This design was run with a modified .lib file in place of the original IHP SG13G2 PDK's. Gate delays, capacitances and power were changed (see the excerpt below), so these are not the results of the original IHP SG13G2. The PDK's .lef, .gds and wire RC files are unchanged.

File: config.mk
export PLATFORM = ihp-sg13g2
export DESIGN_NAME = quad_decoder_flat
export DESIGN_NICKNAME = d
export VERILOG_FILES = /design/src/rtl/quad_decoder_if.sv /design/src/rtl/quad_decoder.sv /design/src/flat_wrapper.sv
export SDC_FILE = /design/constraint.sdc
export NUM_CORES = 1
export LEC_CHECK = 0
export BUFFER_PORTS_ARGS = -buffer_cell sg13g2_buf_2
export CAP_MARGIN = 5
export CORE_MARGIN = 25
export CORE_UTILIZATION = 58
export CTS_CLUSTER_SIZE = 7
export DETAILED_ROUTE_END_ITERATION = 12
export LIB_FILES = /design/modified/sg13g2_stdcell_typ_1p20V_25C.lib
export PLACE_DENSITY = 0.8
export SLEW_MARGIN = 10
export SYNTH_ARGS = -nofsm -noshare
export SYNTH_HDL_FRONTEND = slang
export SYNTH_SLANG_ARGS = --single-unit
File: constraint.sdc
create_clock -name CLK -period 1.6 [get_ports CLK]
set_input_delay 0.08 -clock CLK [delete_from_list [all_inputs] [get_ports CLK]]
set_output_delay 0.08 -clock CLK [all_outputs]
set_load 0.01 [all_outputs]
File: src/rtl/quad_decoder_if.sv
// Quadrature decoder pin/status bundle.
//   slave  : decoder side  (A, B, Clr in; Up, Down, Dir, Err, Err_Sticky,
//            Position, High, Low out)
//   master : driver/monitor side (mirror of slave)
interface quad_decoder_if #(
    parameter int WIDTH = 5
);
    logic             A;
    logic             B;
    logic             Clr;
    logic             Up;
    logic             Down;
    logic             Dir;
    logic             Err;
    logic             Err_Sticky;
    logic [WIDTH-1:0] Position;
    logic             High;
    logic             Low;

    modport slave (
        input  A, B, Clr,
        output Up, Down, Dir, Err, Err_Sticky, Position, High, Low
    );

    modport master (
        output A, B, Clr,
        input  Up, Down, Dir, Err, Err_Sticky, Position, High, Low
    );
endinterface

File: src/rtl/quad_decoder.sv
// Quadrature decoder with 2-flop synchronizers, per-channel stability filter,
// Gray-code step decode and a saturating position counter.
//   CLK  : clock, rising edge
//   RST  : synchronous active-low reset
//   bus  : quad_decoder_if.slave (A/B pins, Clr in; step pulses, direction,
//          error pulse/sticky, Position and High/Low flags out)
module quad_decoder #(
    parameter int WIDTH = 5,
    parameter int FILT  = 2   // 1..7 stable samples before a change is accepted
) (
    input  logic           CLK,
    input  logic           RST,
    quad_decoder_if.slave  bus
);

    localparam logic [2:0] FILT_M1 = 3'(FILT - 1);

    typedef enum logic [1:0] {ST_INIT, ST_PRIME, ST_RUN} state_t;

    state_t           state_q, state_d;
    logic             init_cnt_q, init_cnt_d;
    logic [1:0]       sync1_q, sync1_d;     // bit 1 = A, bit 0 = B
    logic [1:0]       sync2_q, sync2_d;
    logic [1:0]       filt_q, filt_d;
    logic [1:0][2:0]  cnt_q, cnt_d;
    logic             up_q, up_d;
    logic             down_q, down_d;
    logic             err_q, err_d;
    logic             dir_q, dir_d;
    logic             sticky_q, sticky_d;
    logic [WIDTH-1:0] pos_q, pos_d;

    logic run_en, prime_en;
    logic fwd, rev, bad;

    // State register plus all datapath flops
    always_ff @(posedge CLK) begin
        if (!RST) begin
            state_q    <= ST_INIT;
            init_cnt_q <= 1'b0;
            sync1_q    <= '0;
            sync2_q    <= '0;
            filt_q     <= '0;
            cnt_q      <= '0;
            up_q       <= 1'b0;
            down_q     <= 1'b0;
            err_q      <= 1'b0;
            dir_q      <= 1'b1;
            sticky_q   <= 1'b0;
            pos_q      <= '0;
        end else begin
            state_q    <= state_d;
            init_cnt_q <= init_cnt_d;
            sync1_q    <= sync1_d;
            sync2_q    <= sync2_d;
            filt_q     <= filt_d;
            cnt_q      <= cnt_d;
            up_q       <= up_d;
            down_q     <= down_d;
            err_q      <= err_d;
            dir_q      <= dir_d;
            sticky_q   <= sticky_d;
            pos_q      <= pos_d;
        end
    end

    // Next state: two INIT cycles let the synchronizer fill, one PRIME cycle
    // seeds the filter, then RUN forever.
    always_comb begin
        state_d    = state_q;
        init_cnt_d = init_cnt_q;
        case (state_q)
            ST_INIT: begin
                init_cnt_d = 1'b1;
                if (init_cnt_q) state_d = ST_PRIME;
            end
            ST_PRIME: state_d = ST_RUN;
            ST_RUN:   state_d = ST_RUN;
            default:  state_d = ST_INIT;
        endcase
    end

    // FSM outputs
    always_comb begin
        run_en   = (state_q == ST_RUN);
        prime_en = (state_q == ST_PRIME);
    end

    // Synchronizers and per-channel filters
    always_comb begin
        sync1_d = {bus.A, bus.B};
        sync2_d = sync1_q;
        filt_d  = filt_q;
        cnt_d   = cnt_q;
        if (prime_en) begin
            filt_d = sync2_q;
            cnt_d  = '0;
        end else if (run_en) begin
            for (int i = 0; i < 2; i++) begin
                if (sync2_q[i] != filt_q[i]) begin
                    // Accept on the FILT-th consecutive differing sample
                    if (cnt_q[i] == FILT_M1) begin
                        filt_d[i] = sync2_q[i];
                        cnt_d[i]  = '0;
                    end else begin
                        cnt_d[i]  = cnt_q[i] + 3'd1;
                    end
                end else begin
                    cnt_d[i] = '0;   // reverted: restart stability count
                end
            end
        end
    end

    // Step decode. Forward successor of {a,b} in 00->01->11->10 is {b,~a};
    // reverse predecessor is {~b,a}. Both bits flipping is illegal.
    always_comb begin
        fwd = run_en && (filt_d == {filt_q[0], ~filt_q[1]});
        rev = run_en && (filt_d == {~filt_q[0], filt_q[1]});
        bad = run_en && ((filt_d ^ filt_q) == 2'b11);

        up_d   = fwd;
        down_d = rev;
        err_d  = bad;

        dir_d = dir_q;
        if (fwd)      dir_d = 1'b1;
        else if (rev) dir_d = 1'b0;

        pos_d = pos_q;
        if (bus.Clr)                       pos_d = '0;
        else if (fwd && (pos_q != '1))     pos_d = pos_q + 1'b1;
        else if (rev && (pos_q != '0))     pos_d = pos_q - 1'b1;

        sticky_d = sticky_q;
        if (bus.Clr)  sticky_d = 1'b0;
        else if (bad) sticky_d = 1'b1;
    end

    assign bus.Up         = up_q;
    assign bus.Down       = down_q;
    assign bus.Err        = err_q;
    assign bus.Dir        = dir_q;
    assign bus.Err_Sticky = sticky_q;
    assign bus.Position   = pos_q;
    assign bus.High       = &pos_q;
    assign bus.Low        = ~|pos_q;

endmodule

File: src/flat_wrapper.sv
// flat-port wrapper written by rule: the top's interface ports become plain ports
module quad_decoder_flat 
#(
    parameter int WIDTH = 5,
    parameter int FILT  = 2                                                     
)
  (CLK, RST, bus_A, bus_B, bus_Clr, bus_Up, bus_Down, bus_Dir, bus_Err, bus_Err_Sticky, bus_Position, bus_High, bus_Low);
  quad_decoder_if #(.WIDTH(WIDTH)) bus_i ();
  input  logic CLK;
  input  logic RST;
  input wire logic [$bits(bus_i.A)-1:0] bus_A;
  input wire logic [$bits(bus_i.B)-1:0] bus_B;
  input wire logic [$bits(bus_i.Clr)-1:0] bus_Clr;
  output wire logic [$bits(bus_i.Up)-1:0] bus_Up;
  output wire logic [$bits(bus_i.Down)-1:0] bus_Down;
  output wire logic [$bits(bus_i.Dir)-1:0] bus_Dir;
  output wire logic [$bits(bus_i.Err)-1:0] bus_Err;
  output wire logic [$bits(bus_i.Err_Sticky)-1:0] bus_Err_Sticky;
  output wire logic [$bits(bus_i.Position)-1:0] bus_Position;
  output wire logic [$bits(bus_i.High)-1:0] bus_High;
  output wire logic [$bits(bus_i.Low)-1:0] bus_Low;
  assign bus_i.A = bus_A;
  assign bus_i.B = bus_B;
  assign bus_i.Clr = bus_Clr;
  assign bus_Up = bus_i.Up;
  assign bus_Down = bus_i.Down;
  assign bus_Dir = bus_i.Dir;
  assign bus_Err = bus_i.Err;
  assign bus_Err_Sticky = bus_i.Err_Sticky;
  assign bus_Position = bus_i.Position;
  assign bus_High = bus_i.High;
  assign bus_Low = bus_i.Low;
  quad_decoder #(.WIDTH(WIDTH), .FILT(FILT)) u_core (.CLK(CLK), .RST(RST), .bus(bus_i));
endmodule
File: ihp-sg13g2_excerpts/config.mk
# From ihp-sg13g2/config.mk (excerpt)
# A value set with ?= is a default, which the design's own settings replace.
export DONT_USE_CELLS += \
sg13g2_lgcp_1 \
sg13g2_sighold \
sg13g2_slgcp_1 \
sg13g2_dfrbp_2
export IO_PLACER_V ?= Metal2
export IO_PLACER_H ?= Metal3
export MIN_ROUTING_LAYER    ?= Metal2
export MAX_ROUTING_LAYER    ?= Metal5
File: ihp-sg13g2_excerpts/tech.lef
# From ihp-sg13g2/lef/sg13g2_tech.lef (excerpt)
LAYER Metal2
  TYPE ROUTING ;
  DIRECTION VERTICAL ;
  PITCH 0.48 ;
  WIDTH 0.20 ;
END Metal2
LAYER Metal3
  TYPE ROUTING ;
  DIRECTION HORIZONTAL ;
  PITCH 0.42 ;
  WIDTH 0.20 ;
END Metal3
LAYER Metal4
  TYPE ROUTING ;
  DIRECTION VERTICAL ;
  PITCH 0.48 ;
  WIDTH 0.20 ;
END Metal4
LAYER Metal5
  TYPE ROUTING ;
  DIRECTION HORIZONTAL ;
  PITCH 0.42 ;
  WIDTH 0.20 ;
END Metal5
# From ihp-sg13g2/lef/sg13g2_stdcell.lef (excerpt)
SITE CoreSite
  CLASS CORE ;
  SIZE 0.48 BY 3.78 ;
END CoreSite
File: ihp-sg13g2_excerpts/setRC.tcl
# From ihp-sg13g2/setRC.tcl (excerpt)
# kohm/um and pF/um, for estimates until the routed wires are extracted.
set_layer_rc -layer Metal2 -resistance 2.53519E-03 -capacitance 1.69121E-04
set_layer_rc -layer Metal3 -resistance 1.54329E-03 -capacitance 1.82832E-04
set_layer_rc -layer Metal4 -resistance 6.31424E-04 -capacitance 1.66454E-04
set_layer_rc -layer Metal5 -resistance 6.84051E-04 -capacitance 8.57431E-05
set_wire_rc -signal -resistance 2.07259E-03 -capacitance 1.73072E-04
set_wire_rc -clock -resistance 2.48603E-03 -capacitance 1.44812E-04
File: ihp-sg13g2_excerpts/modified/cells.lib
/* modified .lib (not the original values) */
/* An excerpt, not the whole library; the values are the modified ones that the flow read. Cells:
   for some kinds of gate, the type with the most total area after synthesis (run 1). It also covers
   part of the worst setup path after layout (run 1). Delay tables are given for some arcs of that
   path, cut to the rows and columns near its slews and loads. Where several tables fit an arc's
   edges, the slowest sets its delay; tables that set no delay on this path are left out. The other
   tables are samples, cut to their first index points. Everything else is left out. */
/* /design/modified/sg13g2_stdcell_typ_1p20V_25C.lib (modified) */
library (sg13g2_stdcell_typ_1p20V_25C) {
  delay_model : table_lookup;
  capacitive_load_unit (1,pf);
  leakage_power_unit : "1pW";
  time_unit : "1ns";
  voltage_unit : "1V";
  nom_voltage : 1.2;
  power_lut_template (POWER_7x7ds1) {
    variable_1 : input_transition_time;
    variable_2 : total_output_net_capacitance;
  }
  lu_table_template (TIMING_DELAY_7x7ds1) {
    variable_1 : input_net_transition;
    variable_2 : total_output_net_capacitance;
  }
  power_lut_template (passive_POWER_7x1ds1) {
    variable_1 : input_transition_time;
  }
  cell (sg13g2_a21oi_1) {
    area : 9.072;
    cell_leakage_power : 133.938;
    pin (Y) {
      direction : "output";
      function : "!((A1*A2)+B1)";
      internal_power () {
        related_pin : "B1";
        rise_power (POWER_7x7ds1) {
          index_1 ("0.0186, 0.0966");
          index_2 ("0.001, 0.0234");
          values ( \
            "0.00196225, 0.00235377", \
            "0.00191024, 0.00213601" \
          );
        }
      }
    }
    pin (A1) {
      direction : "input";
      capacitance : 0.00235086;
    }
    pin (A2) {
      direction : "input";
      capacitance : 0.0023786;
    }
    pin (B1) {
      direction : "input";
      capacitance : 0.00224507;
    }
  }
  cell (sg13g2_a221oi_1) {
    area : 14.5152;
    pin (Y) {
      direction : "output";
      function : "!((A1*A2)+(B1*B2)+C1)";
      timing () {
        related_pin : "A2";
        timing_sense : negative_unate;
        timing_type : combinational;
        when : "(A1 * B1 * !B2 * !C1)";
        cell_rise (TIMING_DELAY_7x7ds1) {
          index_1 ("0.0186, 0.0966, 0.174");
          index_2 ("0.001, 0.0234");
          values ( \
            "0.123366, 0.33101", \
            "0.154844, 0.363795", \
            "0.176228, 0.388151" \
          );
        }
      }
    }
    pin (A1) {
      direction : "input";
      capacitance : 0.00231391;
    }
    pin (A2) {
      direction : "input";
      capacitance : 0.00234193;
    }
    pin (B1) {
      direction : "input";
      capacitance : 0.00228113;
    }
    pin (B2) {
      direction : "input";
      capacitance : 0.00235606;
    }
    pin (C1) {
      direction : "input";
      capacitance : 0.0022276;
    }
  }
  cell (sg13g2_and2_1) {
    area : 9.072;
    cell_leakage_power : 144.491;
    pin (X) {
      direction : "output";
      function : "(A*B)";
    }
    pin (A) {
      direction : "input";
      capacitance : 0.00259341;
    }
    pin (B) {
      direction : "input";
      capacitance : 0.00258684;
    }
  }
  cell (sg13g2_and3_1) {
    area : 12.7008;
    pin (X) {
      direction : "output";
      function : "(A*B*C)";
      timing () {
        related_pin : "A";
        timing_sense : positive_unate;
        timing_type : combinational;
        cell_rise (TIMING_DELAY_7x7ds1) {
          index_1 ("0.0966, 0.174");
          index_2 ("0.001, 0.0234");
          values ( \
            "0.098577, 0.160233", \
            "0.117328, 0.180227" \
          );
        }
      }
    }
    pin (A) {
      direction : "input";
      capacitance : 0.00258643;
    }
    pin (B) {
      direction : "input";
      capacitance : 0.0025647;
    }
    pin (C) {
      direction : "input";
      capacitance : 0.00257293;
    }
  }
  cell (sg13g2_buf_8) {
    area : 23.5872;
    cell_leakage_power : 789.667;
    pin (X) {
      direction : "output";
      function : "A";
      timing () {
        related_pin : "A";
        timing_sense : positive_unate;
        timing_type : combinational;
        cell_rise (TIMING_DELAY_7x7ds1) {
          index_1 ("0.0186, 0.0966");
          index_2 ("0.001, 0.1872");
          values ( \
            "0.0474898, 0.109404", \
            "0.0796267, 0.142541" \
          );
        }
      }
    }
    pin (A) {
      direction : "input";
      capacitance : 0.00830881;
    }
  }
  cell (sg13g2_dfrbpq_1) {
    area : 48.9888;
    cell_leakage_power : 367.572;
    pin (Q) {
      direction : "output";
      function : "IQ";
      timing () {
        related_pin : "CLK";
        timing_sense : non_unate;
        timing_type : rising_edge;
        cell_rise (TIMING_DELAY_7x7ds1) {
          index_1 ("0.0186, 0.0966");
          index_2 ("0.001, 0.0234, 0.039");
          values ( \
            "0.137555, 0.194969, 0.233087", \
            "0.170617, 0.228538, 0.266758" \
          );
        }
      }
    }
    pin (CLK) {
      direction : "input";
      capacitance : 0.00213265;
      internal_power () {
        rise_power (passive_POWER_7x1ds1) {
          index_1 ("0.0186, 0.0966");
          values ( \
            "0.0159074, 0.0153511" \
          );
        }
      }
    }
    pin (D) {
      direction : "input";
      capacitance : 0.00109311;
    }
    pin (RESET_B) {
      direction : "input";
      capacitance : 0.00391673;
    }
    ff (IQ,IQN) {
      clear : "RESET_B'";
      clocked_on : "CLK";
      next_state : "D";
    }
  }
  cell (sg13g2_inv_1) {
    area : 5.4432;
    cell_leakage_power : 47.2524;
    pin (Y) {
      direction : "output";
      function : "!(A)";
      timing () {
        related_pin : "A";
        timing_sense : negative_unate;
        timing_type : combinational;
        cell_rise (TIMING_DELAY_7x7ds1) {
          index_1 ("0.0186, 0.0966");
          index_2 ("0.001, 0.0234, 0.039");
          values ( \
            "0.0201534, 0.083199, 0.125574", \
            "0.0390367, 0.124831, 0.168895" \
          );
        }
      }
    }
    pin (A) {
      direction : "input";
      capacitance : 0.00237998;
    }
  }
  cell (sg13g2_mux2_1) {
    area : 18.144;
    cell_leakage_power : 270.973;
    pin (X) {
      direction : "output";
      function : "(!S*A0)+(S*A1)";
      timing () {
        related_pin : "S";
        timing_sense : negative_unate;
        timing_type : combinational;
        when : "(A0 * !A1)";
        cell_fall (TIMING_DELAY_7x7ds1) {
          index_1 ("0.0966, 0.174");
          index_2 ("0.001, 0.0234, 0.039");
          values ( \
            "0.156513, 0.216577, 0.249564", \
            "0.175872, 0.235829, 0.268951" \
          );
        }
      }
    }
    pin (A0) {
      direction : "input";
      capacitance : 0.00297519;
    }
    pin (A1) {
      direction : "input";
      capacitance : 0.00308653;
    }
    pin (S) {
      direction : "input";
      capacitance : 0.00540383;
    }
  }
  cell (sg13g2_nand3_1) {
    area : 9.072;
    cell_leakage_power : 81.0819;
    pin (Y) {
      direction : "output";
      function : "!(A*B*C)";
      timing () {
        related_pin : "A";
        timing_sense : negative_unate;
        timing_type : combinational;
        cell_rise (TIMING_DELAY_7x7ds1) {
          index_1 ("0.0186, 0.0966, 0.174");
          index_2 ("0.001, 0.0234");
          values ( \
            "0.0228006, 0.0795546", \
            "0.0438718, 0.117808", \
            "0.0543278, 0.148205" \
          );
        }
      }
    }
    pin (A) {
      direction : "input";
      capacitance : 0.00311015;
    }
    pin (B) {
      direction : "input";
      capacitance : 0.00325025;
    }
    pin (C) {
      direction : "input";
      capacitance : 0.0032175;
    }
  }
  cell (sg13g2_nor2_1) {
    area : 7.2576;
    cell_leakage_power : 97.0205;
    pin (Y) {
      direction : "output";
      function : "!(A+B)";
      internal_power () {
        related_pin : "B";
        rise_power (POWER_7x7ds1) {
          index_1 ("0.0186, 0.0966, 0.174");
          index_2 ("0.001, 0.0234, 0.039");
          values ( \
            "0.00173909, 0.00206437, 0.00206633", \
            "0.00167415, 0.00186717, 0.00189482", \
            "0.00179412, 0.00184995, 0.00186477" \
          );
        }
      }
    }
    pin (A) {
      direction : "input";
      capacitance : 0.00228051;
    }
    pin (B) {
      direction : "input";
      capacitance : 0.00218929;
    }
  }
  cell (sg13g2_nor2b_2) {
    area : 12.7008;
    pin (Y) {
      direction : "output";
      function : "!(A+!B_N)";
      timing () {
        related_pin : "B_N";
        timing_sense : positive_unate;
        timing_type : combinational;
        cell_rise (TIMING_DELAY_7x7ds1) {
          index_1 ("0.0186, 0.0966, 0.174");
          index_2 ("0.001, 0.0468, 0.078");
          values ( \
            "0.064417, 0.175465, 0.2491", \
            "0.0955989, 0.206744, 0.280612", \
            "0.116301, 0.228096, 0.301935" \
          );
        }
      }
    }
    pin (A) {
      direction : "input";
      capacitance : 0.00425374;
    }
    pin (B_N) {
      direction : "input";
      capacitance : 0.00201035;
    }
  }
  cell (sg13g2_o21ai_1) {
    area : 9.072;
    cell_leakage_power : 168.431;
    pin (Y) {
      direction : "output";
      function : "!((A1+A2)*B1)";
      timing () {
        related_pin : "A1";
        timing_sense : negative_unate;
        timing_type : combinational;
        cell_rise (TIMING_DELAY_7x7ds1) {
          index_1 ("0.0186, 0.0966");
          index_2 ("0.001, 0.0234, 0.039");
          values ( \
            "0.0501311, 0.16772, 0.248238", \
            "0.0715112, 0.192024, 0.272754" \
          );
        }
      }
    }
    pin (A1) {
      direction : "input";
      capacitance : 0.00354013;
    }
    pin (A2) {
      direction : "input";
      capacitance : 0.00350763;
    }
    pin (B1) {
      direction : "input";
      capacitance : 0.00337011;
    }
  }
  cell (sg13g2_or3_1) {
    area : 12.7008;
    cell_leakage_power : 136.554;
    pin (X) {
      direction : "output";
      function : "(A+B+C)";
      timing () {
        related_pin : "B";
        timing_sense : positive_unate;
        timing_type : combinational;
        cell_fall (TIMING_DELAY_7x7ds1) {
          index_1 ("0.0966, 0.174, 0.3294");
          index_2 ("0.001, 0.0234, 0.039");
          values ( \
            "0.14377, 0.213005, 0.248192", \
            "0.162995, 0.233686, 0.269105", \
            "0.192414, 0.266165, 0.302047" \
          );
        }
      }
    }
    pin (A) {
      direction : "input";
      capacitance : 0.00267206;
    }
    pin (B) {
      direction : "input";
      capacitance : 0.00260346;
    }
    pin (C) {
      direction : "input";
      capacitance : 0.00247517;
    }
  }
  cell (sg13g2_tiehi) {
    area : 7.2576;
    cell_leakage_power : 62.1307;
    pin (L_HI) {
      direction : "output";
      function : "1";
    }
  }
  cell (sg13g2_xor2_1) {
    area : 14.5152;
    cell_leakage_power : 190.362;
    pin (X) {
      direction : "output";
      function : "(A^B)";
      timing () {
        related_pin : "A";
        timing_sense : non_unate;
        timing_type : combinational;
        cell_rise (TIMING_DELAY_7x7ds1) {
          index_1 ("0.0186, 0.0966");
          index_2 ("0.001, 0.0234");
          values ( \
            "0.0734077, 0.238334", \
            "0.109175, 0.279709" \
          );
        }
      }
    }
    pin (A) {
      direction : "input";
      capacitance : 0.00574527;
    }
    pin (B) {
      direction : "input";
      capacitance : 0.00513561;
    }
  }
}
Results with the modified .lib:
# Use of the excerpt's cells after synthesis (run 1)
[synth_cells_by_type]
columns = ["cell_type", "n", "area_um2"]
rows = [
  ["dfrbpq_1", 25, 1224.7],
  ["nor2_1", 18, 130.6],
  ["a21oi_1", 12, 108.9],
  ["nand3_1", 9, 81.6],
  ["o21ai_1", 9, 81.6],
  ["inv_1", 14, 76.2],
  ["and2_1", 8, 72.6],
  ["xor2_1", 4, 58.1],
  ["buf_8", 2, 47.2],
  ["a221oi_1", 3, 43.5],
  ["mux2_1", 2, 36.3],
  ["and3_1", 2, 25.4],
  ["or3_1", 2, 25.4],
  ["nor2b_2", 1, 12.7],
  ["tiehi", 1, 7.3],
  ["other types (17)", 50, 497.1],
  ["total", 162, 2529.2],
]

# Cell delays on the worst setup path of the routed design (run 1)
# Extracted parasitics: loads include the wires, and delays are computed at the effective capacitance, not at the whole load.
[layout_launch]
path_type = "reg-to-reg"
launch_clk_at_ns = 0.1642
[layout_path_arcs]
columns = ["cell_type", "arc", "edges", "wire_delay_in_ns", "input_transition_ns", "load_cap_pF", "arc_delay_ns"]
rows = [
  ["dfrbpq_1", "CLK->Q", "rise->rise", 0.0000, 0.0553, 0.0157, 0.1908],
  ["nor2b_2", "B_N->Y", "rise->rise", 0.0002, 0.0634, 0.0266, 0.1443],
  ["nor2b_1", "B_N->Y", "rise->rise", 0.0005, 0.1033, 0.0134, 0.1477],
  ["mux2_1", "S->X", "rise->fall", 0.0001, 0.1067, 0.0062, 0.1729],
  ["a221oi_1", "A2->Y", "fall->rise", 0.0001, 0.0400, 0.0079, 0.1958],
  ["and3_1", "A->X", "rise->rise", 0.0001, 0.1708, 0.0163, 0.1594],
  ["a22oi_1", "A2->Y", "rise->fall", 0.0001, 0.0680, 0.0152, 0.1356],
  ["or3_1", "B->X", "fall->fall", 0.0001, 0.1200, 0.0070, 0.1683],
  ["a21oi_2", "A1->Y", "fall->rise", 0.0001, 0.0417, 0.0029, 0.0580],
]
[layout_path_end]
arrival_time_ns = 1.5382
t_required_ns = 1.6516
path_slack_ns = 0.1135

Results with the modified .lib:
==> metrics.yaml, run 1 <==
status: "completed"
hold_viol: 0
cp.arrival_ns: 1.54
reg2reg_to: "u_core.bus.Position[3]"
ys_top_cells_by_count: "25 x dfrbpq_1, 18 x nor2_1, 14 x inv_1"
p_seq_frac: 0.831
grt_pass1_wl_um: 6890
slew_headroom: 0.896
cp-start-kind: "flip-flop"
num_rows: 17
synthSimpleGateAreaFrac: 0.274
switching_share: 0.102
yosysMostFrequentCell: "dfrbpq_1"
cp-end-kind: "flip-flop"
portBuffers: 16
synth-xor-area-share: 0.0287
yosysTopAreaCell: "dfrbpq_1"
routed_wl_um: 4220
routed-via-count: 1233
antenna_found_initial: 0
final_util: 0.689
routedWlPerCell_um: 19.9
fillCellCount: 220
ctsHoldBuffers: 0
yosysWarnings: 1
dieArea_um2: 13500
worstSkewPairLatency_ns: 0.16
diodes: 0
n_tap_cell: 0
finalSetupTns_ns: 0
rsz0062_at_grt: "no"
worstPathMaxFanout: 7
path_class: "flip-flop to flip-flop"
grt_max_degree: 9
gr-usage-all-layers: 0.0447
dp_hpwl_um: 3280
p_int_mw: 1.33
drtIter0Drc: 120
cp.required_ns: 1.65
first_pass_iters: 4
min_period_ns: 1.49
fin_nets: 216
grt_pass1_vias: 1234
place_congestion: 0.452
switchingPower_uw: 151
worst_r2r_path_depth: 8
place_ws_ns: 0.151
die_h_um: 116
power.density_nw_per_um2: 514
cap_violations: 0
whs_endpoint: "u_core.sync1_q[1]"
drv_fanout: 0
layout-drive-gt1-share: 0.123
yosysSeqAreaShare: 0.484
viasPerCell: 5.82
die_w_um: 116
hp-start: "bus_A"
ant_nets: 0
synth_compound_area_frac: 0.132
cts_buffers: 5
cts_max_level: 2
vdd_drop_max_mv: 4.78
drcViolationCount: 0
synth_area_leaders: "dfrbpq_1 48%, nor2_1 5.2%, a21oi_1 4.3%, nand3_1 3.2%, o21ai_1 3.2%"
synth_top_area_frac: 0.484
skew_ns: 0.00514
cts_sinks: 25
cts_tree: "built"
synth_comb_area_leader: "simple AND/OR/NAND/NOR gates"
fin_crit_sh: 0.929
clkPwrFrac: 0.134
worst_slack_ns: 0.113
ctsRootBufferMaster: "buf_2"
io_pins: 17
ys.flop_type: "dfrbpq_1"
tightest_slew_ns: 0.262
finalSetupViolCount: 0
grt_overflow: 0
hp-class: "input port to flip-flop"
start_util: 0.603
core_um2: 4190
p_comb_frac: 0.035
syn_area_um2: 2530
clockBufferDepth: 2
post_synth_inst_count: 162
p_leak_nw: 94.5
areaGrowthSynthToFinish_pct: 14.3
clk_pin_slew_worst_paths_ns: 0.06
synth_seq_cells: 25
synth_cell_types: 32
holdPathStages: 2
r2r_start: "u_core.cnt_q[3]"
avgSynthCellArea_um2: 15.6
synthMuxAreaShare: 0.0143
finalMaxSlewViolations: 0
r2r_setup_slack_ns: 0.11
fmax_ghz: 0.673
[logic make-up (layout without fill, tap and decap cells)]
kind of cell / count (synthesis) / in the layout
simple gates: 77 / 77
compound gates: 32 / 32
flops: 25 / 25
buf+inv: 20 / 46
xor+xnor: 5 / 5
mux: 2 / 2
other cells: 1 / 25
[flip-flops by register name, summed over array words and instances, names as in the netlist]
signal / flops
u_core.cnt_q: 6
u_core.bus.Position: 5
u_core.filt_q: 2
u_core.state_q: 2
u_core.sync1_q: 2
u_core.sync2_q: 2
u_core.bus.Dir: 1
u_core.bus.Down: 1
u_core.bus.Err: 1
u_core.bus.Err_Sticky: 1
u_core.bus.Up: 1
u_core.init_cnt_q: 1
[cell type report]
cell class              count  area (um^2)  share of cell area
multi-input cells         116         1140               0.393
repair buffers             24          205              0.0709
tie cells                  25          181              0.0628
clock buffers               8         67.1              0.0232
inverters                  14         76.2              0.0264
flip-flops and latches     25         1220               0.424
[power by group through the flow]
stage          clock, mW  combinational [mW]  sequential, mW
2_1_floorplan          0              0.0379            1.25
4_1_cts            0.210              0.0513            1.23
5_1_grt            0.233              0.0596            1.23
3_5_place_dp           0              0.0507            1.25
3_3_place_gp           0              0.0488            1.25
6_report           0.199              0.0524            1.23
[how the worst max path moves through the flow]
| stage | startpoint | end | slack (ns) | depth (start not counted) |
|---|---|---|---|---|
| 6_report | u_core.cnt_q[3] | u_core.bus.Position[3] | 0.11 | 8 |
| 5_1_grt | u_core.cnt_q[3] | u_core.bus.Position[3] | 0.008 | 8 |
| 4_1_cts | u_core.cnt_q[3] | u_core.bus.Position[3] | 0.13 | 8 |
| 3_5_place_dp | u_core.cnt_q[3] | u_core.bus.Position[3] | 0.15 | 8 |
| 3_3_place_gp | u_core.cnt_q[3] | u_core.bus.Position[3] | 0.22 | 8 |
| 2_1_floorplan | u_core.cnt_q[3] | u_core.bus.Position[3] | 0.30 | 8 |
[critical path, cell delays in order, from the launching register on]
cell,delay [ns]
dfrbpq_1,0.19
nor2b_2,0.14
nor2b_1,0.15
mux2_1,0.17
a221oi_1,0.20
and3_1,0.16
a22oi_1,0.14
or3_1,0.17
a21oi_2,0.06
[metal layers]
metal   up-vias  routed length (um)  GRT usage
Metal5        -                   0          0
Metal3       43                1810     0.0679
Metal2      545                2130      0.111
Metal1      645                   -          -
Metal4        0                 282    0.00544
[layout by cell type (no fill, tap or decap), types with 3 or more instances in the layout]
cell type / instances
buf_1: 10
inv_1: 14
xor2_1: 4
tiehi: 25
nand3_1: 9
nand4_1: 6
nor2b_1: 3
nor4_1: 3
buf_2: 22
nor3_1: 5
dfrbpq_1: 25
a21o_1: 5
nor2_1: 18
o21ai_1: 9
nand2b_1: 7
nand2_1: 8
and2_1: 8
a21oi_1: 12
a221oi_1: 3
[repair_timing]
| action | in CTS | in global routing |
|---|---|---|
| setup buffers | 0 | 1 |
| endpoints found under the setup margin | 0 | 1 |
| resized for setup | 0 | 0 |
[through the flow]
step / std cells / hold slack (ns) / instance area, um^2 / power, mW
final: 212 / 0.0418 / 2890 / 1.49
after global routing: 212 / 0.0201 / 2890 / 1.52
after CTS: 211 / 0.0351 / 2880 / 1.49
after detailed placement: 203 / 0.212 / 2810 / 1.30
after global placement: 203 / 0.211 / 2810 / 1.30
after floorplan: 186 / 0.155 / 2700 / 1.29
Power figures use the tool's default switching activity.
==> run 2: changes to the inputs <==
- clock period: 1.6 -> 1.4 ns (I/O delays scaled with it)
Results with the modified .lib:
==> run 2 against run 1 <==
Combinational power is 21% higher. Setup slack worse by 0.080 ns. Highest routed layer is now Metal5. Utilization is 2.1 points higher. Sequential power is 15% higher. Clock skew is 0.0041 ns higher. Critical endpoint unchanged. First-iteration DRC count is 58% higher. Non-clock buffer count is 10 higher.
==> metrics.yaml, run 2 (synthesized netlist as in run 1, its figures left out) <==
skew_ns: 0.00924  # +0.00411 ns
cp-end-kind: "flip-flop"
slew_headroom: 0.903  # +0.00730
reg2reg_to: "u_core.bus.Position[3]"
instances_no_fill: 222  # +4.7%
final_common_cell: "tiehi"
worst_r2r_path_depth: 8  # unchanged
dp_hpwl_um: 3380  # +3.2%
areaGrowthSynthToFinish_pct: 17.7
whs_endpoint: "u_core.sync1_q[1]"
place_congestion: 0.449  # -0.69%
slowest_delay_ns: 0.22  # +0.02 ns
finalSetupTns_ns: 0  # unchanged
finalMaxSlewViolations: 0  # unchanged
viasPerCell: 5.84  # +0.37%
worstSkewPairLatency_ns: 0.17  # about the same
cp.arrival_ns: 1.43  # -0.11 ns
crit_chain: "nor2b_2 > nor2b_2 > mux2_1 > a221oi_1 > and3_1 > a22oi_1 > or3_1 > a21oi_2"
cts_sinks: 25  # unchanged
routed_wl_um: 4500  # +6.5%
cp.required_ns: 1.46  # -0.19 ns
holdPathStages: 2  # unchanged
drtIter0Drc: 190  # +58%
hp-class: "input port to flip-flop"
min_period_ns: 1.37  # -0.120 ns
place_area_um2: 2840  # +0.84%
layout_common_cells: "25 x tiehi, 23 x dfrbpq_1, 22 x buf_2"
clockBufferDepth: 2  # unchanged
die_h_um: 116  # unchanged
portBuffers: 16  # unchanged
fin_crit_sh: 0.976  # +0.0469
drv_fanout: 0  # unchanged
cts_buffers: 5  # unchanged
fin_nets: 226  # +4.6%
ant_nets: 0  # unchanged
drcViolationCount: 0  # unchanged
ctsHoldBuffers: 0  # unchanged
finalSetupViolCount: 0  # unchanged
die_w_um: 116  # unchanged
hold_viol: 0  # unchanged
hp-start: "bus_A"
first_pass_iters: 4  # unchanged
final_util: 0.710  # +0.0208
grt_pass1_wl_um: 7220  # +4.8%
cts_max_level: 2  # unchanged
clk_pin_slew_worst_paths_ns: 0.06  # about the same
largest_reg_flops: 6  # unchanged
vdd_drop_max_mv: 6.22  # +30%
tightest_slew_ns: 0.244  # -0.0183 ns
regMostFlops: "u_core.cnt_q"
status: "completed"
start_util: 0.603  # unchanged
fin_area_um2: 2980  # +3.0%
io_pins: 17  # unchanged
layout-drive-gt1-share: 0.140  # +0.0170
wl_metal4_um: 371  # +32%
p_leak_nw: 91.1  # -3.6%
slowest_stage: "a221oi_1"
dieArea_um2: 13500  # unchanged
cp_common_cell: "nor2b_2"
hold_slack_ns: 0.0278  # -0.0140 ns
routed-via-count: 1296  # +5.1%
grt_max_degree: 9  # unchanged
dr_wl_metal3_um: 1780  # -1.7%
r2r_start: "u_core.cnt_q[3]"
core_um2: 4190  # unchanged
antenna_found_initial: 0  # unchanged
diodes: 0  # unchanged
fmax_ghz: 0.732  # +8.8%
cts_tree: "built"
grt_overflow: 0  # unchanged
ctsRootBufferMaster: "buf_2"
worstPathMaxFanout: 5  # -2
r2r_setup_slack_ns: 0.03  # -0.08 ns
n_tap_cell: 0  # unchanged
routedWlPerCell_um: 20.2  # +1.7%
power.density_nw_per_um2: 574  # +12%
cap_violations: 0  # unchanged
num_rows: 17  # unchanged
grt_pass1_vias: 1211  # -1.9%
cp-start-kind: "flip-flop"
rsz0062_at_grt: "yes"
placedCellCount: 206  # +1.5%
wl_metal2_um: 2320  # +8.8%
path_class: "flip-flop to flip-flop"
gr-usage-all-layers: 0.0466  # +0.00192
==> run 2: worst max path at each step <==
stage                          startpoint                      to  slack (ns)  cells after the start
after floorplan           u_core.cnt_q[3]  u_core.bus.Position[3]        0.10                      8
after global placement    u_core.cnt_q[3]  u_core.bus.Position[1]        0.07                      8
after detailed placement  u_core.cnt_q[3]  u_core.bus.Position[3]       -0.02                      8
after CTS                 u_core.cnt_q[3]  u_core.bus.Position[3]        0.03                      8
after global routing      u_core.cnt_q[3]  u_core.bus.Position[2]       -0.04                     11
final                     u_core.cnt_q[3]  u_core.bus.Position[3]        0.03                      8
==> run 2: layout make-up <==
cell class | instances | area [um^2]
clock buffers | 8 | 67.1
tie cells | 25 | 181
flip-flops and latches | 25 | 1230
multi-input cells | 116 | 1140
inverters | 14 | 78.0
fillers | 205 | 1220
repair buffers | 34 | 278
==> run 2: through the flow <==
| step | total power, mW | worst slack (ns) |
|---|---|---|
| 3_3_place_gp | 1.49 | 0.0670 |
| 5_1_grt | 1.75 | -0.0430 |
| 6_report | 1.71 | 0.0336 |
| 4_1_cts | 1.71 | 0.0265 |
| 2_1_floorplan | 1.47 | 0.100 |
| 3_5_place_dp | 1.49 | -0.0156 |
==> run 2: report_power, final <==
| group | internal, mW | switching [mW] |
|---|---|---|
| clock network | 0.100 | 0.137 |
| registers | 1.40 | 0.00738 |
| logic | 0.0248 | 0.0386 |
| total | 1.53 | 0.183 |
==> run 2: critical path: cells and delay by family, from the launching register on <==
kind            cells  cell delay, ns
compound gates      3            0.40
flops               1            0.18
mux                 1            0.16
simple gates        4            0.54
==> run 2: layer usage <==
metal	track usage	vias to the layer above	part of all wire
Metal2	0.125	554	0.52
Metal3	0.0663	74	0.40
Metal4	0.00238	2	0.083
Metal5	0	-	0.0062
Metal1	-	666	-
==> run 2: repair_timing <==
action,in CTS,in global routing
setup buffers,2,6
pin swaps,1,6
gates resized for setup,0,5
endpoints found under the setup margin,2,5
==> run 3: changes to the inputs <==
- ABC_AREA: not set -> 1
- CORE_UTILIZATION: 58 -> 57
- PLACE_DENSITY: 0.8 -> 0.79
Results with the modified .lib:
==> run 3 against run 2 <==
Maximum frequency grew 4.0%. Sequential share of layout area grew 1.1 points. Cell area shrank 2.9%. First-iteration DRC count shrank 47%. Global-route usage shrank 0.51 points. Synthesized area shrank 3.8%.
==> metrics.yaml, run 3 <==
status: "completed"
place_area_um2: 2760  # -2.7%
worstSkewPairLatency_ns: 0.16  # about the same
ys_top_cells_by_count: "30 x nor2_1, 28 x inv_1, 25 x dfrbpq_1"
drv_fanout: 0  # unchanged
cp-start-kind: "flip-flop"
routedWlPerCell_um: 17.8  # -12%
cts_sinks: 25  # unchanged
clk_pin_slew_worst_paths_ns: 0.05  # about the same
clockBufferDepth: 2  # unchanged
grt_pass1_wl_um: 6310  # -13%
fin_crit_sh: 0.939  # -0.0374
grt_pass1_vias: 1138  # -6.0%
r2r_setup_slack_ns: 0.09  # +0.05 ns
cts_max_level: 2  # unchanged
finalMaxSlewViolations: 0  # unchanged
synth_seq_cells: 25  # unchanged
gr-usage-metal3: 0.0710  # +0.00466
crit_start: "u_core.state_q[1]"
slew_headroom: 0.928  # +0.0249
place_congestion: 0.469  # +4.4%
synth_compound_area_frac: 0.0857  # -0.0463
diodes: 0  # unchanged
num_rows: 16  # -1
routed_wl_um: 3920  # -13%
dp_hpwl_um: 3110  # -8.1%
grt_max_degree: 9  # unchanged
vdd_drop_max_mv: 5.26  # -15%
yosysTopAreaCell: "dfrbpq_1"
portBuffers: 16  # unchanged
first_pass_iters: 4  # unchanged
worst_r2r_path_depth: 13  # +5
layout-drive-gt1-share: 0.205  # +0.0649
ctsRootBufferMaster: "buf_2"
metal2_usage: 0.0965  # -0.0285
skew_ns: 0.00319  # -0.00606 ns
grt_overflow: 0  # unchanged
hold_viol: 0  # unchanged
power.density_nw_per_um2: 609  # +6.2%
cp.arrival_ns: 1.37  # -0.06 ns
grt_util_metal4: 0.00136  # -0.00102
fin_nets: 224  # -0.88%
start_util: 0.621  # +0.0179
crit_end: "u_core.bus.Position[2]"
hold_slack_ns: 0.133  # +0.105 ns
cp-end-kind: "flip-flop"
final_common_cell: "nor2_1"
antenna_found_initial: 0  # unchanged
r2r_start: "u_core.state_q[1]"
reg2reg_to: "u_core.bus.Position[2]"
synth_top_area_frac: 0.503  # +0.0191
synth_comb_area_leader: "simple AND/OR/NAND/NOR gates"
avgSynthCellArea_um2: 14.6  # -6.7%
n_tap_cell: 0  # unchanged
layout_common_cells: "29 x nor2_1, 28 x inv_1, 25 x dfrbpq_1, 25 x tiehi, 21 x buf_2"
die_h_um: 115  # -0.60%
post_synth_inst_count: 167  # +3.1%
synth-xor-area-share: 0.0119  # -0.0168
drtIter0Drc: 100  # -47%
cap_violations: 0  # unchanged
fmax_ghz: 0.761  # +4.0%
worstPathMaxFanout: 6  # +1
dieArea_um2: 13300  # -1.2%
syn_area_um2: 2430  # -3.8%
areaGrowthSynthToFinish_pct: 18.9
regMostFlops: "u_core.cnt_q"
hp-class: "input port to flip-flop"
cp.required_ns: 1.46  # about the same
cts_tree: "built"
core_um2: 3920  # -6.6%
yosysMostFrequentCell: "nor2_1"
yosysWarnings: 1  # unchanged
gr-usage-all-layers: 0.0415  # -0.00508
min_period_ns: 1.31  # -0.0523 ns
synthMuxAreaShare: 0  # -0.0143
viasPerCell: 4.92  # -16%
top_usage_layer: "Metal2"
yosysSeqAreaShare: 0.503  # +0.0191
ant_nets: 0  # unchanged
fin_area_um2: 2890  # -2.9%
placedCellCount: 208  # +0.97%
die_w_um: 115  # -0.60%
p_leak_nw: 76.5  # -16%
ys.flop_type: "dfrbpq_1"
synthSimpleGateAreaFrac: 0.321  # +0.0474
cts_buffers: 5  # unchanged
routed-via-count: 1083  # -16%
hp-start: "RST"
place_ws_ns: 0.0894  # +0.105 ns
instances_no_fill: 220  # -0.90%
io_pins: 17  # unchanged
worst_slack_ns: 0.0860  # +0.0523 ns
path_class: "flip-flop to flip-flop"
drcViolationCount: 0  # unchanged
tightest_slew_ns: 0.181  # -0.0626 ns
finalSetupViolCount: 0  # unchanged
fillCellCount: 196  # -4.4%
synth_area_leaders: "dfrbpq_1 50%, nor2_1 8.9%, inv_1 6.3%, nor3_1 5.6%, nor3_2 4.0%"
largest_reg_flops: 6  # unchanged
synth_cell_types: 23  # -28%
## run 3: repair_timing
item / in CTS / in global routing
hold buffers: 0 / 2
hold endpoints to repair: 0 / 2
setup buffers: 0 / 2
endpoints found under the setup margin: 0 / 4
gates resized for setup: 0 / 2
## run 3: cells by family after synthesis
family          Yosys count
simple gates             85
flops                    25
other cells               1
buf+inv                  32
compound gates           22
xor+xnor                  2
## run 3: metrics by stage
stage                     total power [mW]   util  TNS [ns]
after floorplan                       1.52      -         0
after global placement                1.54  0.704         0
after detailed placement              1.55  0.704         0
after CTS                             1.76  0.721         0
after global routing                  1.82  0.738   -0.0739
final                                 1.76  0.738         0
## run 3: worst min-delay path by stage
stage                     cells past startpoint  slack (ns)                     end
after CTS                                     2        0.01       u_core.sync1_q[0]
after global placement                        2        0.20       u_core.sync1_q[1]
after floorplan                               1        0.14       u_core.sync1_q[0]
after detailed placement                      2        0.20       u_core.sync1_q[1]
final                                         3        0.13          u_core.bus.Err
after global routing                          3        0.11  u_core.bus.Position[4]
## run 3: cell type report
type / count / area, um^2 / area share
flip-flops and latches: 25 / 1220 / 0.423
multi-input cells: 109 / 1030 / 0.356
repair buffers: 22 / 214 / 0.0740
tie cells: 25 / 181 / 0.0627
inverters: 31 / 174 / 0.0602
clock buffers: 8 / 67.1 / 0.0232
## run 3: critical path, stage by stage, from the launching register on
cell and delay (ns):
dfrbpq_1 0.19, nor2b_2 0.08, nor2b_2 0.07, nor3_1 0.15, nor2_1 0.08, nor2_2 0.05
nor2_1 0.04, nor3_1 0.09, inv_1 0.05, o21ai_1 0.15, inv_2 0.10, nor2_1 0.06
a22oi_1 0.06, nor2_1 0.04
## run 3: power by group
group | switching (mW) | total [mW] | internal [mW]
Combinational | 0.0650 | 0.108 | 0.0432
Sequential | 0.00884 | 1.43 | 1.42
Clock | 0.128 | 0.228 | 0.100
Total | 0.202 | 1.76 | 1.56
## run 3: per-layer routing
metal / routed length [um] / vias to the layer above
Metal1: - / 627
Metal2: 2040 / 439
Metal3: 1770 / 17
Metal4: 110 / 0
Metal5: 0 / -
